<file path="src/rtl/enemy_spawn_ctrl.sv">
// Enemy spawn/respawn controller: level budget, round-robin spawn points, tick-timed spawn delay.
// Optional freeze input enabled by defining ENEMY_FREEZE_EN.
module enemy_spawn_ctrl #(
    parameter int N_ENEMIES        = 4,
    parameter int TOTAL_ENEMIES    = 20,
    parameter int NUM_SPAWN_POINTS = 3,
    parameter int SPAWN_DELAY      = 3
) (
    input  logic                        clk_i,
    input  logic                        reset_i,
    input  logic                        one_sec_clk_i,
    input  logic                        start_i,
    input  logic [N_ENEMIES-1:0]        enemy_die_i,
    input  logic [NUM_SPAWN_POINTS-1:0] spawn_busy_i,
`ifdef ENEMY_FREEZE_EN
    input  logic                        freeze_i,
`endif
    output logic [N_ENEMIES-1:0]        enemy_revive_o,
    output logic [N_ENEMIES-1:0]        enemy_alive_o,
    output logic [1:0]                  spawn_point_o,
    output logic [5:0]                  enemy_left_o,
    output logic                        level_clear_o
);

    typedef enum logic [1:0] {IDLE, RUN, CLEAR} state_t;

    state_t               state_q, state_d;
    logic [N_ENEMIES-1:0] alive_q, alive_d, revive_q, revive_d, pick;
    logic [1:0]           sp_q, sp_d, rr_q, rr_d, rr_inc;
    logic [5:0]           left_q, left_d, to_spawn_q, to_spawn_d, cnt;
    logic [3:0]           delay_q, delay_d, busy_ext;
    logic                 sec_q, tick, freeze;

`ifdef ENEMY_FREEZE_EN
    assign freeze = freeze_i;
`else
    assign freeze = 1'b0;
`endif

    assign tick           = one_sec_clk_i & ~sec_q;
    assign enemy_revive_o = revive_q;
    assign enemy_alive_o  = alive_q;
    assign spawn_point_o  = sp_q;
    assign enemy_left_o   = left_q;
    assign level_clear_o  = (state_q == CLEAR);
    assign rr_inc         = (rr_q == 2'(NUM_SPAWN_POINTS - 1)) ? 2'd0 : rr_q + 2'd1;

    always_ff @(posedge clk_i or posedge reset_i) begin
        if (reset_i) begin
            state_q    <= IDLE;
            alive_q    <= '0;
            revive_q   <= '0;
            sp_q       <= '0;
            rr_q       <= '0;
            left_q     <= '0;
            to_spawn_q <= '0;
            delay_q    <= '0;
            sec_q      <= 1'b0;
        end else begin
            state_q    <= state_d;
            alive_q    <= alive_d;
            revive_q   <= revive_d;
            sp_q       <= sp_d;
            rr_q       <= rr_d;
            left_q     <= left_d;
            to_spawn_q <= to_spawn_d;
            delay_q    <= delay_d;
            sec_q      <= one_sec_clk_i;
        end
    end

    always_comb begin
        state_d    = state_q;
        alive_d    = alive_q;
        revive_d   = '0;
        sp_d       = sp_q;
        rr_d       = rr_q;
        to_spawn_d = to_spawn_q;
        delay_d    = delay_q;

        busy_ext = '0;
        busy_ext[NUM_SPAWN_POINTS-1:0] = spawn_busy_i;

        // lowest-index dead channel, one-hot; zero when all are alive
        pick = '0;
        for (int i = N_ENEMIES - 1; i >= 0; i--) begin
            if (!alive_q[i]) begin
                pick    = '0;
                pick[i] = 1'b1;
            end
        end

        if (start_i) begin
            state_d    = RUN;
            alive_d    = '0;
            rr_d       = '0;
            delay_d    = '0;
            to_spawn_d = 6'(TOTAL_ENEMIES);
        end else if (state_q == RUN) begin
            // dying channels are alive, spawn candidates are dead: the two never overlap
            alive_d = alive_q & ~enemy_die_i;
            if (delay_q == 4'd0 && to_spawn_q != 6'd0 && pick != '0 && !freeze) begin
                rr_d = rr_inc;
                if (!busy_ext[rr_q]) begin
                    revive_d   = pick;
                    alive_d    = alive_d | pick;
                    sp_d       = rr_q;
                    to_spawn_d = to_spawn_q - 6'd1;
                    delay_d    = 4'(SPAWN_DELAY);
                end
            end else if (tick && delay_q != 4'd0 && !freeze) begin
                delay_d = delay_q - 4'd1;
            end
            if (to_spawn_q == 6'd0 && alive_q == '0)
                state_d = CLEAR;
        end

        cnt = '0;
        for (int i = 0; i < N_ENEMIES; i++)
            cnt = cnt + 6'(alive_d[i]);
        left_d = to_spawn_d + cnt;
    end

endmodule

</file>
<file path="config.mk">
export PLATFORM = asap7
export DESIGN_NAME = enemy_spawn_ctrl
export DESIGN_NICKNAME = d
export VERILOG_FILES = /design/src/rtl/enemy_spawn_ctrl.sv
export SDC_FILE = /design/constraint.sdc
export NUM_CORES = 1
export LEC_CHECK = 0
export ABC_AREA = 1
export BUFFER_PORTS_ARGS = -buffer_cell BUFx4_ASAP7_75t_R
export CAP_MARGIN = 20
export CORE_MARGIN = 0.5
export CORE_UTILIZATION = 45
export CORNER = BC
export CTS_CLUSTER_DIAMETER = 25
export DETAILED_ROUTE_END_ITERATION = 7
export PLACE_DENSITY = 0.67
export SYNTH_ARGS = -nofsm -noshare
export SYNTH_HDL_FRONTEND = slang
export SYNTH_SLANG_ARGS = --single-unit
</file>
<file path="constraint.sdc">
# times in ps, capacitances in fF
create_clock -name clk_i -period 430 [get_ports clk_i]
set_input_delay 86 -clock clk_i [delete_from_list [all_inputs] [get_ports clk_i]]
set_output_delay 86 -clock clk_i [all_outputs]
set_load 1 [all_outputs]
</file>
==> results of run 1 <==
-- power by group through the flow --
stage               clock (mW)  sequential [mW]  combinational, mW
floorplan                    0            0.147              0.197
global placement             0            0.153              0.228
detailed placement           0            0.154              0.230
CTS                     0.0530            0.151              0.230
global route            0.0561            0.152              0.240
finish                  0.0516            0.151              0.229
-- flip-flops by register name, summed over array words and instances, names as in the netlist --
name	count
state_q	2
enemy_alive_o	4
sec_q	1
enemy_left_o	6
spawn_point_o	2
enemy_revive_o	4
to_spawn_q	6
rr_q	2
delay_q	4
-- per-stage QoR --
| stage | cell area (µm²) | util [%] | power [mW] | hold slack (ps) | instances |
|---|---|---|---|---|---|
| final | 31.9 | 58.2 | 0.431 | 47.0 | 299 |
| after global routing | 31.9 | 58.2 | 0.448 | 49.4 | 299 |
| after CTS | 31.9 | 58.2 | 0.434 | 47.4 | 299 |
| after detailed placement | 31.4 | 57.4 | 0.383 | 47.4 | 293 |
| after global placement | 31.4 | 57.4 | 0.382 | 46.5 | 293 |
| after floorplan | 27.1 | - | 0.344 | 44.5 | 212 |
-- area by class of cell --
class / instances / area share, %
Sequential cell: 31 / 36.9
Clock buffer: 6 / 1.37
Timing Repair Buffer: 29 / 9.19
Multi-Input combinational cell: 105 / 37.2
Inverter: 43 / 6.18
Tie cell: 31 / 4.25
Tap cell: 54 / 4.94
-- layout by cell type (no fill, tap or decap), drive strengths merged --
cell type	netlist	routed
INV	43	43
BUF	2	35
DFFASRHQN	31	31
TIEHI	1	31
NOR2	23	23
NAND2	18	18
AO21	14	14
AOI21	13	13
AND2	7	7
AND3	6	6
OAI21	6	6
NAND3	5	5
AND4	3	3
FA	3	3
XOR2	3	3
XNOR2	1	1
AO22	1	1
AND5	1	1
OA21	1	1
-- per-layer routing --
| metal | wire length (µm) | up-vias | part of all wire (%) |
|---|---|---|---|
| M7 | 0 | - | 0 |
| M6 | 0 | 0 | 0 |
| M5 | 16 | 0 | 4.0 |
| M4 | 26 | 21 | 6.5 |
| M3 | 203 | 69 | 51 |
| M2 | 150 | 892 | 38 |
| M1 | - | 642 | - |
-- final timing paths --
path	startpoint	endpoint	slack (ps)	depth (start not counted)
hold reg to reg	state_q[1]	state_q[1]	47	1
setup / recovery	delay_q[0]	enemy_left_o[5]	46	17
hold / removal	state_q[1]	state_q[1]	47	1
setup reg to reg	delay_q[0]	enemy_left_o[5]	46	17
min in group asynchronous	reset_i	state_q[1]	104	2
max in group asynchronous	reset_i	rr_q[0]	298	2
-- cells by family after synthesis --
logic type / count (synthesis)
xor gates and xnor gates: 4
and+or+nand+nor: 63
buffers and inverters: 45
adders and majority gates: 3
DFF: 31
other: 1
AOI/OAI and AO/OA: 35
==> results.md, run 1 <==
Outcome:
- The run finished with clean final reports.

Worst setup path:
- The worst setup path is of the flop to flop kind.
- The critical path launch point type is a flop.
- The endpoint type of the worst setup path is a flop.
- On the critical path, the stage with the largest delay is an instance of DFFASRHQNx1.
- The buffers plus inverters on the worst setup path is 2.
- The required arrival time at the worst endpoint is 453 ps.
- In this design, the stage delay of the slowest critical-path cell is 57 ps.
- The largest driver fanout on the critical path is 5.
- The critical path goes through NAND2x2, NOR2x2, NAND2x2, NOR2x2, NAND2x2, NOR2x1, AND2x2, AO21x1, FAx1, INVx1, FAx1, AND2x2, INVx1, OAI21x1, NOR2x1, NAND3x1, NAND2x2.
- The cell that appears most often on the critical path is NAND2x2.
- STA puts the critical path data arrival time at 407 ps.
- Among cell families on the critical path, the largest total delay comes from simple AND/OR/NAND/NOR gates.

Timing:
- The final hold violation count came to 0.
- The sum of negative setup slack is 0 ps.
- The final clock skew is 2.72 ps.
- The worst pin sits at a relative slew slack of 40.1%.
- At the pin with the least slew margin, the transition time is 192 ps.
- Setup repair after global routing left no endpoint under its margin.
- Setup violations remaining at the end of the flow were counted as 0.
- The fraction of the cycle the final worst path needs is 89.3%.
- Static timing analysis puts the maximum clock frequency at 2600 MHz.
- The final worst slack is 46.1 ps.
- The smallest clock period supported by the final layout is computed as 384 ps.
- The final count of pins violating max slew is 0.

Synth:
- The warning count from the yosys run is 1.
- Among all cell types in the netlist, the one instantiated most often is INVx1.
- Summed over all instances, the cell type with the most area after synthesis is DFFASRHQNx1.
- After synthesis, the largest family of logic cells by area is simple AND/OR/NAND/NOR gates.
- The synthesized design contains 31 register bits.
- The xor/xnor cell area share of the yosys netlist is 2.54%.
- Summing the areas of all compound-gate instances in the mapped netlist gives 14.3% of the synthesized area.
- The register area share after synthesis is 45.5%.
- The post-synthesis share of cell area spent on full adders, half adders and majority gates is 2.37%.
- By count the netlist is led by INVx1 (39), DFFASRHQNx1 (31), NOR2x1 (15), AO21x1 (13), AOI21x1 (13).
- Sorting the synthesized cells by area gives the leading types as DFFASRHQNx1 (45%), INVx1 (6.6%), AOI21x1 (5.9%).
- The post-synthesis async set-or-reset flop share is 100%.
- The netlist uses 27 different library cells.
- The dominant synthesized flop cell is DFFASRHQNx1.
- Dividing the synthesized area by the synthesized cell count gives 0.142 µm².
- The top cell type's share of synthesized area is 45.5%.
- Synthesis produced a netlist whose cell count is 182.
- The post-synthesis simple-gate area fraction is 26.7%.
- The post-synthesis cell area is 25.8 µm².

Cells and area:
- The number of diodes added for antenna fixing is 0.
- The filler cell count in the final layout is 309.
- The area used by sequential logic in the layout is 11.8 µm².
- The number of nets in the layout is 260.
- The layout-stage area growth over the synthesis result is 23.4%.
- In the final layout, the share of cells above drive strength 1 is 26.9%.
- The area of combinational cells with multiple inputs is 11.9 µm².

GRT:
- The maximum number of pins on one net before global-route repair is 32.
- The wire length of the first global-routing pass is 690 µm.
- The global-route track usage on M4 is 2.80%.
- The overall overflow remaining after global route is 0.
- The layer carrying the most global-route usage is M2.
- The global routing usage summed across all routing layers is 7.45%.
- Global routing consumed, on the M2 layer, 15.8% of the routing resources.
- The via count of the first global-routing pass is 1574.
- The global routing usage on M3 is 14.7%.

Floorplanning:
- Once the floorplan was initialized, standard cells occupied 47.2% of the core.
- 28 I/O pins were placed.
- The overall die height is 8.58 µm.
- The row count is 27.
- The full die area is 73.6 µm².
- The die boundary width is 8.58 µm.
- The total area inside the core boundary comes to 54.7 µm².

Power and ir drop:
- The internal power of the cells totals 0.241 mW.
- In this run, the combinational gates consume 53.1% of the power.
- The power density relative to cell area is 13500 nW/µm².
- The share of total power dissipated in the clock network is 12.0%.
- The largest voltage drop on the vdd net is 2.61 mV.
- Summed over all cells, the static leakage comes to 15.9 nW.
- Summed over all nets, the switching power comes to 0.190 mW.
- In this run, flip-flops and latches consume 35.0% of the power.
- Net switching is 44.1% of the power.

Hold path:
- The min-delay analysis places its worst path in the category flop to flop.

Detailed routing:
- After detailed routing, the number of vias per cell comes to 5.43.
- The number of nets with antenna violations after routing is 0.
- The length of the first detailed-routing pass in iterations is 2.
- The sum of routed wire length over all layers is 397 µm.
- The number of DRC violations after detailed-routing iteration 0 is 4.
- The total DRC errors in the routed layout is 0.
- The routed layout has 1624 vias.
- Dividing the detail-routed wire length by the instance count gives 1.33 µm.

Clock tree:
- The clock sink count is 31.
- Buffers inserted to repair hold after CTS numbered 0.
- TritonCTS built the clock tree.
- Counting along the longest clock path gives a buffer depth of 2.
- Clock tree synthesis selected as its root buffer the cell BUFx2.
- TritonCTS created 5 clock buffers.
- Buffers added to address setup during post-CTS repair amount to 0.
- The number of resized instances in the post-cts repair step is 0.
- The clock slew at the register clock pins of the worst setup and hold paths is 20 ps.
- The insertion delay to the later sink of the worst-skew pair is 36 ps.
- The maximum level of the CTS H-tree is 2.

Placed design:
- The count of buffers added on input and output ports is 27.
- Detailed placement ended at an HPWL of 320 µm.
- The setup slack after placement is 28.8 ps.
- The global placement routability congestion is 0.511.

Flow run:
- The number of maximum-capacitance constraint violations is 0.
Note: power is estimated with default switching activity, not from simulation.
==> run 2, diff against run 1 <==
Settings changed: ABC_AREA 1 to 0, GPL_ROUTABILITY_DRIVEN set to 0.
==> results.md, run 2 <==
Detailed routing:
- The via total after detailed routing is 1565 (-3.6%).
- The number of DRC violations after detailed-routing iteration 0 was 37 (+33).
- The average via count per standard cell was 5.71 (+5.2%).
- The post-detailed-route wirelength per cell is 1.48 µm (+11%).
- The number of nets with antenna violations after routing was 0 (unchanged).
- The total DRC errors in the routed layout is 0 (unchanged).
- The length of the first detailed-routing pass in iterations is 2 (unchanged).
- The sum of routed wire length over all layers is 405 µm (+2.0%).

Timing:
- The final clock skew is 3.61 ps (+0.887 ps).
- The final count of pins violating max slew is 0 (unchanged).
- Setup repair after global routing left no endpoint under its margin.
- The relative max-transition margin is 42.4% (+2.3 points).
- The number of endpoints failing setup at the final stage is 0 (unchanged).
- The sum of negative setup slack is 0 ps (unchanged).
- The fraction of the cycle the final worst path needs was 91.8% (+2.5 points).
- The final critical delay including setup and external delays came to 395 ps (+10.7 ps).
- The timing-limited maximum frequency is 2530 MHz (-2.7%).
- The final hold violation count was 0 (unchanged).
- The transition time at the pin with the least slew margin is 184 ps (-7.31 ps).
- The smallest hold slack is 47.7 ps (+0.698 ps).

Synth:
- The count of state elements after synthesis is 31 (unchanged).
- The mean instance size in the synthesized netlist came to 0.154 µm² (+8.2%).
- Sorting the synthesized cells by how often they occur yields INVx1 (34), DFFASRHQNx1 (31), AND2x2 (10), OA21x2 (9), NAND2x1 (8).
- The warning count from the yosys run is 1 (unchanged).
- In the post-synthesis netlist, the biggest area contributors are DFFASRHQNx1 (49%), INVx1 (6.2%), OA21x2 (3.8%).
- The number of instances in the synthesized netlist is 156 (-14%).
- In the synthesized netlist the dominant register cell turns out to be DFFASRHQNx1.
- The post-synthesis async set-or-reset flop share is 100% (unchanged).
- The largest total area in the synthesized netlist belongs to DFFASRHQNx1.
- The register area share after synthesis is 49.0% (+3.5 points).
- The top cell type's share of synthesized area is 49.0% (+3.5 points).
- The post-synthesis cell area is 24.0 µm² (-7.2%).
- The count of cell types in the netlist was 36 (+33%).
- The cell with the most instances after synthesis is INVx1.

Clock tree:
- The clock slew at the register clock pins of the worst setup and hold paths is 23 ps (+3 ps).
- The clock sink count is 31 (unchanged).
- The number of resized instances in the post-cts repair step came to 0 (unchanged).
- The tree is rooted in a BUFx2.
- The cts-stage hold buffer count is 0 (unchanged).
- The maximum level of the CTS H-tree was 2 (unchanged).
- The insertion delay to the later sink of the worst-skew pair is 38 ps (+2 ps).
- The largest buffer count on any clock path is 2 (unchanged).
- The post-CTS repair timing setup buffer count is 0 (unchanged).
- The TritonCTS clock tree is built.
- The CTS buffer count came to 5 (unchanged).

Worst setup path:
- The largest driver fanout on the critical path is 9 (+4).
- The arrival time at the worst endpoint is 419 ps (+12 ps).
- The buffers plus inverters on the worst setup path came to 1 (-1).
- On the critical path, the stage with the largest delay is an instance of DFFASRHQNx1.
- STA classifies the critical path endpoint as a flop.
- The worst setup path is launched from a flop.
- The signal on the critical path passes through AND3x4, AND4x2, NOR3x2, AND2x2, AO21x1, OA211x2, FAx1, INVx1, FAx1, OA211x2, OR4x1, XNOR2x1.
- The required arrival time at the worst endpoint is 454 ps (+2 ps).
- Among cell families on the critical path, the largest total delay comes from simple AND/OR/NAND/NOR gates.
- The highest cell delay on the worst timing path is 59 ps (+2 ps).
- The critical path in this run is classified as flop to flop.

GRT:
- The overall overflow remaining after global route came to 0 (unchanged).
- The global routing usage summed across all routing layers came to 8.39% (+0.95 points).
- The maximum number of pins on one net before global-route repair was 32 (unchanged).
- The via count of the first global-routing pass is 1594 (+1.3%).
- The global-route track usage on M4 is 2.51% (-0.30 points).
- The wire length of the first global-routing pass is 705 µm (+2.2%).
- The global routing usage on M3 was 16.5% (+1.8 points).
- The layer carrying the most global-route usage is M2.
- The M2 usage is 18.8% (+3.0 points).

Placed design:
- The placed wire-length estimate is 315 µm (-1.7%).
- The port buffer count is 27 (unchanged).

Cells and area:
- The fraction of final layout cells sized beyond drive strength 1 was 34.2% (+7.3 points).
- The layout-stage area growth over the synthesis result is 28.2%.
- The number of diodes added for antenna fixing came to 0 (unchanged).
- The library cells used most frequently in the layout, excluding fill and tap cells, are INVx1 (34), DFFASRHQNx1 (31), TIEHIx1 (31), BUFx4 (27), AND2x2 (10).
- The number of nets in the layout was 235 (-9.6%).
- The library cell used most frequently in the layout, excluding fill and tap cells, is INVx1.

Floorplanning:
- The die boundary width is 8.30 µm (-3.3%).
- The overall die height is 8.30 µm (-3.3%).
- The number of top-level pins was 28 (unchanged).
- The full die area is 68.9 µm² (-6.4%).
- The core area came to 50.8 µm² (-7.2%).
- The row count was 26 (-3.7%).
- The initial core utilization is 47.2% (about the same).

Flow run:
- The number of maximum-capacitance constraint violations is 0 (unchanged).

Outcome:
- The run finished with clean final reports.

Hold path:
- The min-delay analysis places its worst path in the category flop to flop.

Power and ir drop:
- The power density relative to cell area was 15500 nW/µm² (+15%).
- The largest voltage drop on the vdd net is 3.06 mV (+17%).
- The leakage component of the power is 15.6 nW (-1.7%).
run 2: power by group:
part	total [mW]	leakage, nW	switching (mW)	internal [mW]
logic	0.230	11.3	0.110	0.120
registers	0.146	3.38	0.0232	0.123
clock network	0.101	0.902	0.0385	0.0625
total	0.477	15.6	0.172	0.305
run 2: cell type report:
cell class,count,area (µm²)
clock buffers,8,1.06
fillers,266,20.1
inverters,34,1.49
multi-input cells,88,10.5
flip-flops and latches,31,11.8
well taps,52,1.52
tie cells,31,1.36
repair buffers,30,3.02
run 2: worst paths after layout:
kind	from	slack [ps]	end	depth (start not counted)
worst max-delay path	to_spawn_q[0]	35	enemy_left_o[5]	12
worst min-delay path	state_q[1]	48	state_q[1]	1
worst max register to register	to_spawn_q[0]	35	enemy_left_o[5]	12
worst min register to register	state_q[1]	48	state_q[1]	1
max in group asynchronous	reset_i	302	rr_q[1]	2
min in group asynchronous	reset_i	98	enemy_left_o[0]	2
run 2: cell families (layout without fill, tap and decap cells):
family	after synthesis	after routing	share of synthesized area [%]
simple gates	49	49	21.4
buf+inv	36	72	6.87
flops	31	31	49.0
compound gates	30	30	15.8
xor+xnor	6	6	4.20
fa+ha+maj	3	3	2.55
other cells	1	31	0.182
run 2: layer usage:
metal / vias up / wire length, µm
M7: - / 0
M3: 72 / 198
M2: 869 / 157
M4: 22 / 29
M6: 0 / 0
M5: 0 / 20
M1: 602 / -
run 2: stage by stage:
| step | cells | area [µm²] | util [%] | setup WS (ps) | power [mW] |
|---|---|---|---|---|---|
| floorplan | 186 | 25.3 | - | 25.8 | 0.328 |
| global placement | 266 | 29.7 | 58.4 | 32.1 | 0.376 |
| detailed placement | 266 | 29.7 | 58.4 | 29.0 | 0.379 |
| CTS | 274 | 30.7 | 60.5 | 35.8 | 0.478 |
| global route | 274 | 30.7 | 60.5 | 24.4 | 0.493 |
| finish | 274 | 30.7 | 60.5 | 35.4 | 0.477 |
==> run 3, diff against run 2 <==
Settings changed: CTS_BUF_LIST set to BUFx8_ASAP7_75t_R.
==> results.md, run 3 (synthesis gave the netlist of run 2 again) <==
Clock tree:
- The insertion delay to the later sink of the worst-skew pair was 36 ps (-2 ps).
- The cts-stage hold buffer count is 0 (unchanged).
- The clock slew at the register clock pins of the worst setup and hold paths is 11 ps (-12 ps).
- The TritonCTS clock tree is built.
- The maximum level of the CTS H-tree is 2 (unchanged).
- In this run the clock root is driven by a BUFx8.
- The number of resized instances in the post-cts repair step is 0 (unchanged).
- The largest buffer count on any clock path is 2 (unchanged).
- The post-CTS repair timing setup buffer count was 0 (unchanged).
- The clock sink count is 31 (unchanged).
- The CTS buffer count is 5 (unchanged).

Power and ir drop:
- The largest voltage drop on the vdd net is 3.75 mV (+22%).
- The power density relative to cell area is 15400 nW/µm² (-1.1%).
- The leakage component of the power is 15.5 nW (-0.28%).

Cells and area:
- The layout-stage area growth over the synthesis result was 28.1% (about the same).
- The non-filler instance count after layout was 274 (unchanged).
- Leaving out fill and tap cells, the most frequent cells in the layout are INVx1 (34), DFFASRHQNx1 (31), TIEHIx1 (31), BUFx4 (27), AND2x2 (10).
- The library cell used most frequently in the layout, excluding fill and tap cells, is INVx1.
- The number of nets in the layout is 235 (unchanged).
- The fraction of final layout cells sized beyond drive strength 1 was 34.2% (unchanged).
- The filler cell count in the final layout is 274 (+3.0%).
- The number of diodes added for antenna fixing was 0 (unchanged).

Detailed routing:
- The number of DRC violations after detailed-routing iteration 0 is 43 (+16%).
- The post-detailed-route wirelength per cell is 1.47 µm (-0.25%).
- The total DRC errors in the routed layout was 0 (unchanged).
- The number of nets with antenna violations after routing is 0 (unchanged).
- The average via count per standard cell is 5.68 (-0.58%).
- The via total after detailed routing is 1556 (-0.58%).
- The sum of routed wire length over all layers is 404 µm (-0.25%).
- The length of the first detailed-routing pass in iterations is 2 (unchanged).

Worst setup path:
- The largest driver fanout on the critical path is 9 (unchanged).
- The arrival time at the worst endpoint is 413 ps (-6 ps).
- The critical path launch point type is a flop.
- The buffers plus inverters on the worst setup path is 1 (unchanged).
- The highest cell delay on the worst timing path is 56 ps (-3 ps).
- The flop-to-flop setup slack is 38 ps (+3 ps).
- The slowest stage of the critical path belongs to the cell DFFASRHQNx1.
- The critical path in this run is classified as flop to flop.
- The endpoint type of the worst setup path is a flop.
- The required arrival time at the worst endpoint is 451 ps (-3 ps).
- Walking the worst path, the cells encountered are AND3x4, AND4x2, NOR3x2, AND2x2, AO21x1, OA211x2, FAx1, INVx1, FAx1, OA211x2, OR4x1, XNOR2x1.
- In this design, the largest share of critical-path delay is due to simple AND/OR/NAND/NOR gates.

Floorplanning:
- The core area came to 50.8 µm² (unchanged).
- The die boundary width came to 8.30 µm (unchanged).
- The number of top-level pins came to 28 (unchanged).
- The full die area is 68.9 µm² (unchanged).
- The row count is 26 (unchanged).
- The overall die height came to 8.30 µm (unchanged).
- The initial core utilization is 47.2% (unchanged).

Flow run:
- The number of maximum-capacitance constraint violations was 0 (unchanged).

GRT:
- The wire length of the first global-routing pass was 698 µm (-0.99%).
- The global routing usage summed across all routing layers is 8.24% (-0.15 points).
- The maximum number of pins on one net before global-route repair is 32 (unchanged).
- The overall overflow remaining after global route was 0 (unchanged).
- The via count of the first global-routing pass is 1575 (-1.2%).

Placed design:
- The number of placed cells counting well taps is 266 (unchanged).
- The port buffer count was 27 (unchanged).
- The placed wire-length estimate came to 315 µm (unchanged).
- The setup slack after placement is 29.0 ps (unchanged).

Timing:
- The smallest hold slack is 47.9 ps (+0.176 ps).
- Setup repair after global routing left no endpoint under its margin.
- The timing-limited maximum frequency is 2550 MHz (+0.71%).
- The fraction of the cycle the final worst path needs is 91.1% (-0.65 points).
- The number of endpoints failing setup at the final stage is 0 (unchanged).
- The sum of negative setup slack is 0 ps (unchanged).
- The final hold violation count is 0 (unchanged).
- The final worst slack is 38.2 ps (+2.80 ps).
- The final count of pins violating max slew is 0 (unchanged).
- The final clock skew came to 2.11 ps (-1.50 ps).
- The final critical delay including setup and external delays is 392 ps (-2.80 ps).
- The transition time at the pin with the least slew margin came to 186 ps (+1.84 ps).
- The relative max-transition margin is 41.8% (-0.57 points).

Hold path:
- The worst hold path class is flop to flop.

Outcome:
- The run finished with clean final reports.
-- run 3: changes by cell type in the layout (fill, tap and decap cells not counted) --
cell	change
BUFx2	-5
BUFx8	+5
BUFx12	-3
INVx2	+3
-- run 3: worst register-to-register path, stage delays in order (launching register included) --
cell         delay [ps]
DFFASRHQNx1          56
AND3x4               31
AND4x2               35
NOR3x2               21
AND2x2               29
AO21x1               16
OA211x2              30
FAx1                 45
INVx1                13
FAx1                 26
OA211x2              35
OR4x1                31
XNOR2x1              10
-- run 3: worst paths after layout --
check                              start              end  depth (start not counted)
setup / recovery           to_spawn_q[0]  enemy_left_o[5]                         12
hold / removal                state_q[1]       state_q[1]                          1
setup reg to reg           to_spawn_q[0]  enemy_left_o[5]                         12
hold reg to reg               state_q[1]       state_q[1]                          1
max in group asynchronous        reset_i          rr_q[1]                          2
min in group asynchronous        reset_i  enemy_left_o[0]                          2
-- run 3: through the flow --
| step | cell area [µm²] | util, % | power (mW) |
|---|---|---|---|
| floorplan | 25.3 | - | 0.328 |
| global placement | 29.7 | 58.4 | 0.376 |
| detailed placement | 29.7 | 58.4 | 0.379 |
| CTS | 30.7 | 60.4 | 0.474 |
| global route | 30.7 | 60.4 | 0.487 |
| finish | 30.7 | 60.4 | 0.471 |
-- run 3: final cells by class --
type	instances	area (µm²)	area share [%]
Clock buffer	5	0.875	2.85
Tie cell	31	1.36	4.42
Tap cell	52	1.52	4.94
Clock inverter	3	0.175	0.570
Sequential cell	31	11.8	38.3
Timing Repair Buffer	30	3.02	9.83
Inverter	34	1.49	4.84
Multi-Input combinational cell	88	10.5	34.3
-- run 3: power by group --
part / internal, mW / leakage (nW) / switching (mW)
clock: 0.0547 / 0.859 / 0.0398
combinational: 0.120 / 11.3 / 0.110
sequential: 0.124 / 3.38 / 0.0232
total: 0.298 / 15.5 / 0.173
-- run 3: per-layer routing --
metal | routed length (µm) | part of all wire [%] | vias up | GRT usage [%]
M1 | - | - | 602 | -
M2 | 158 | 39 | 868 | 18.9
M3 | 202 | 50 | 64 | 16.4
M4 | 25 | 6.2 | 22 | 2.32
M5 | 18 | 4.5 | 0 | 2.75
M6 | 0 | 0 | 0 | 0
M7 | 0 | 0 | - | 0
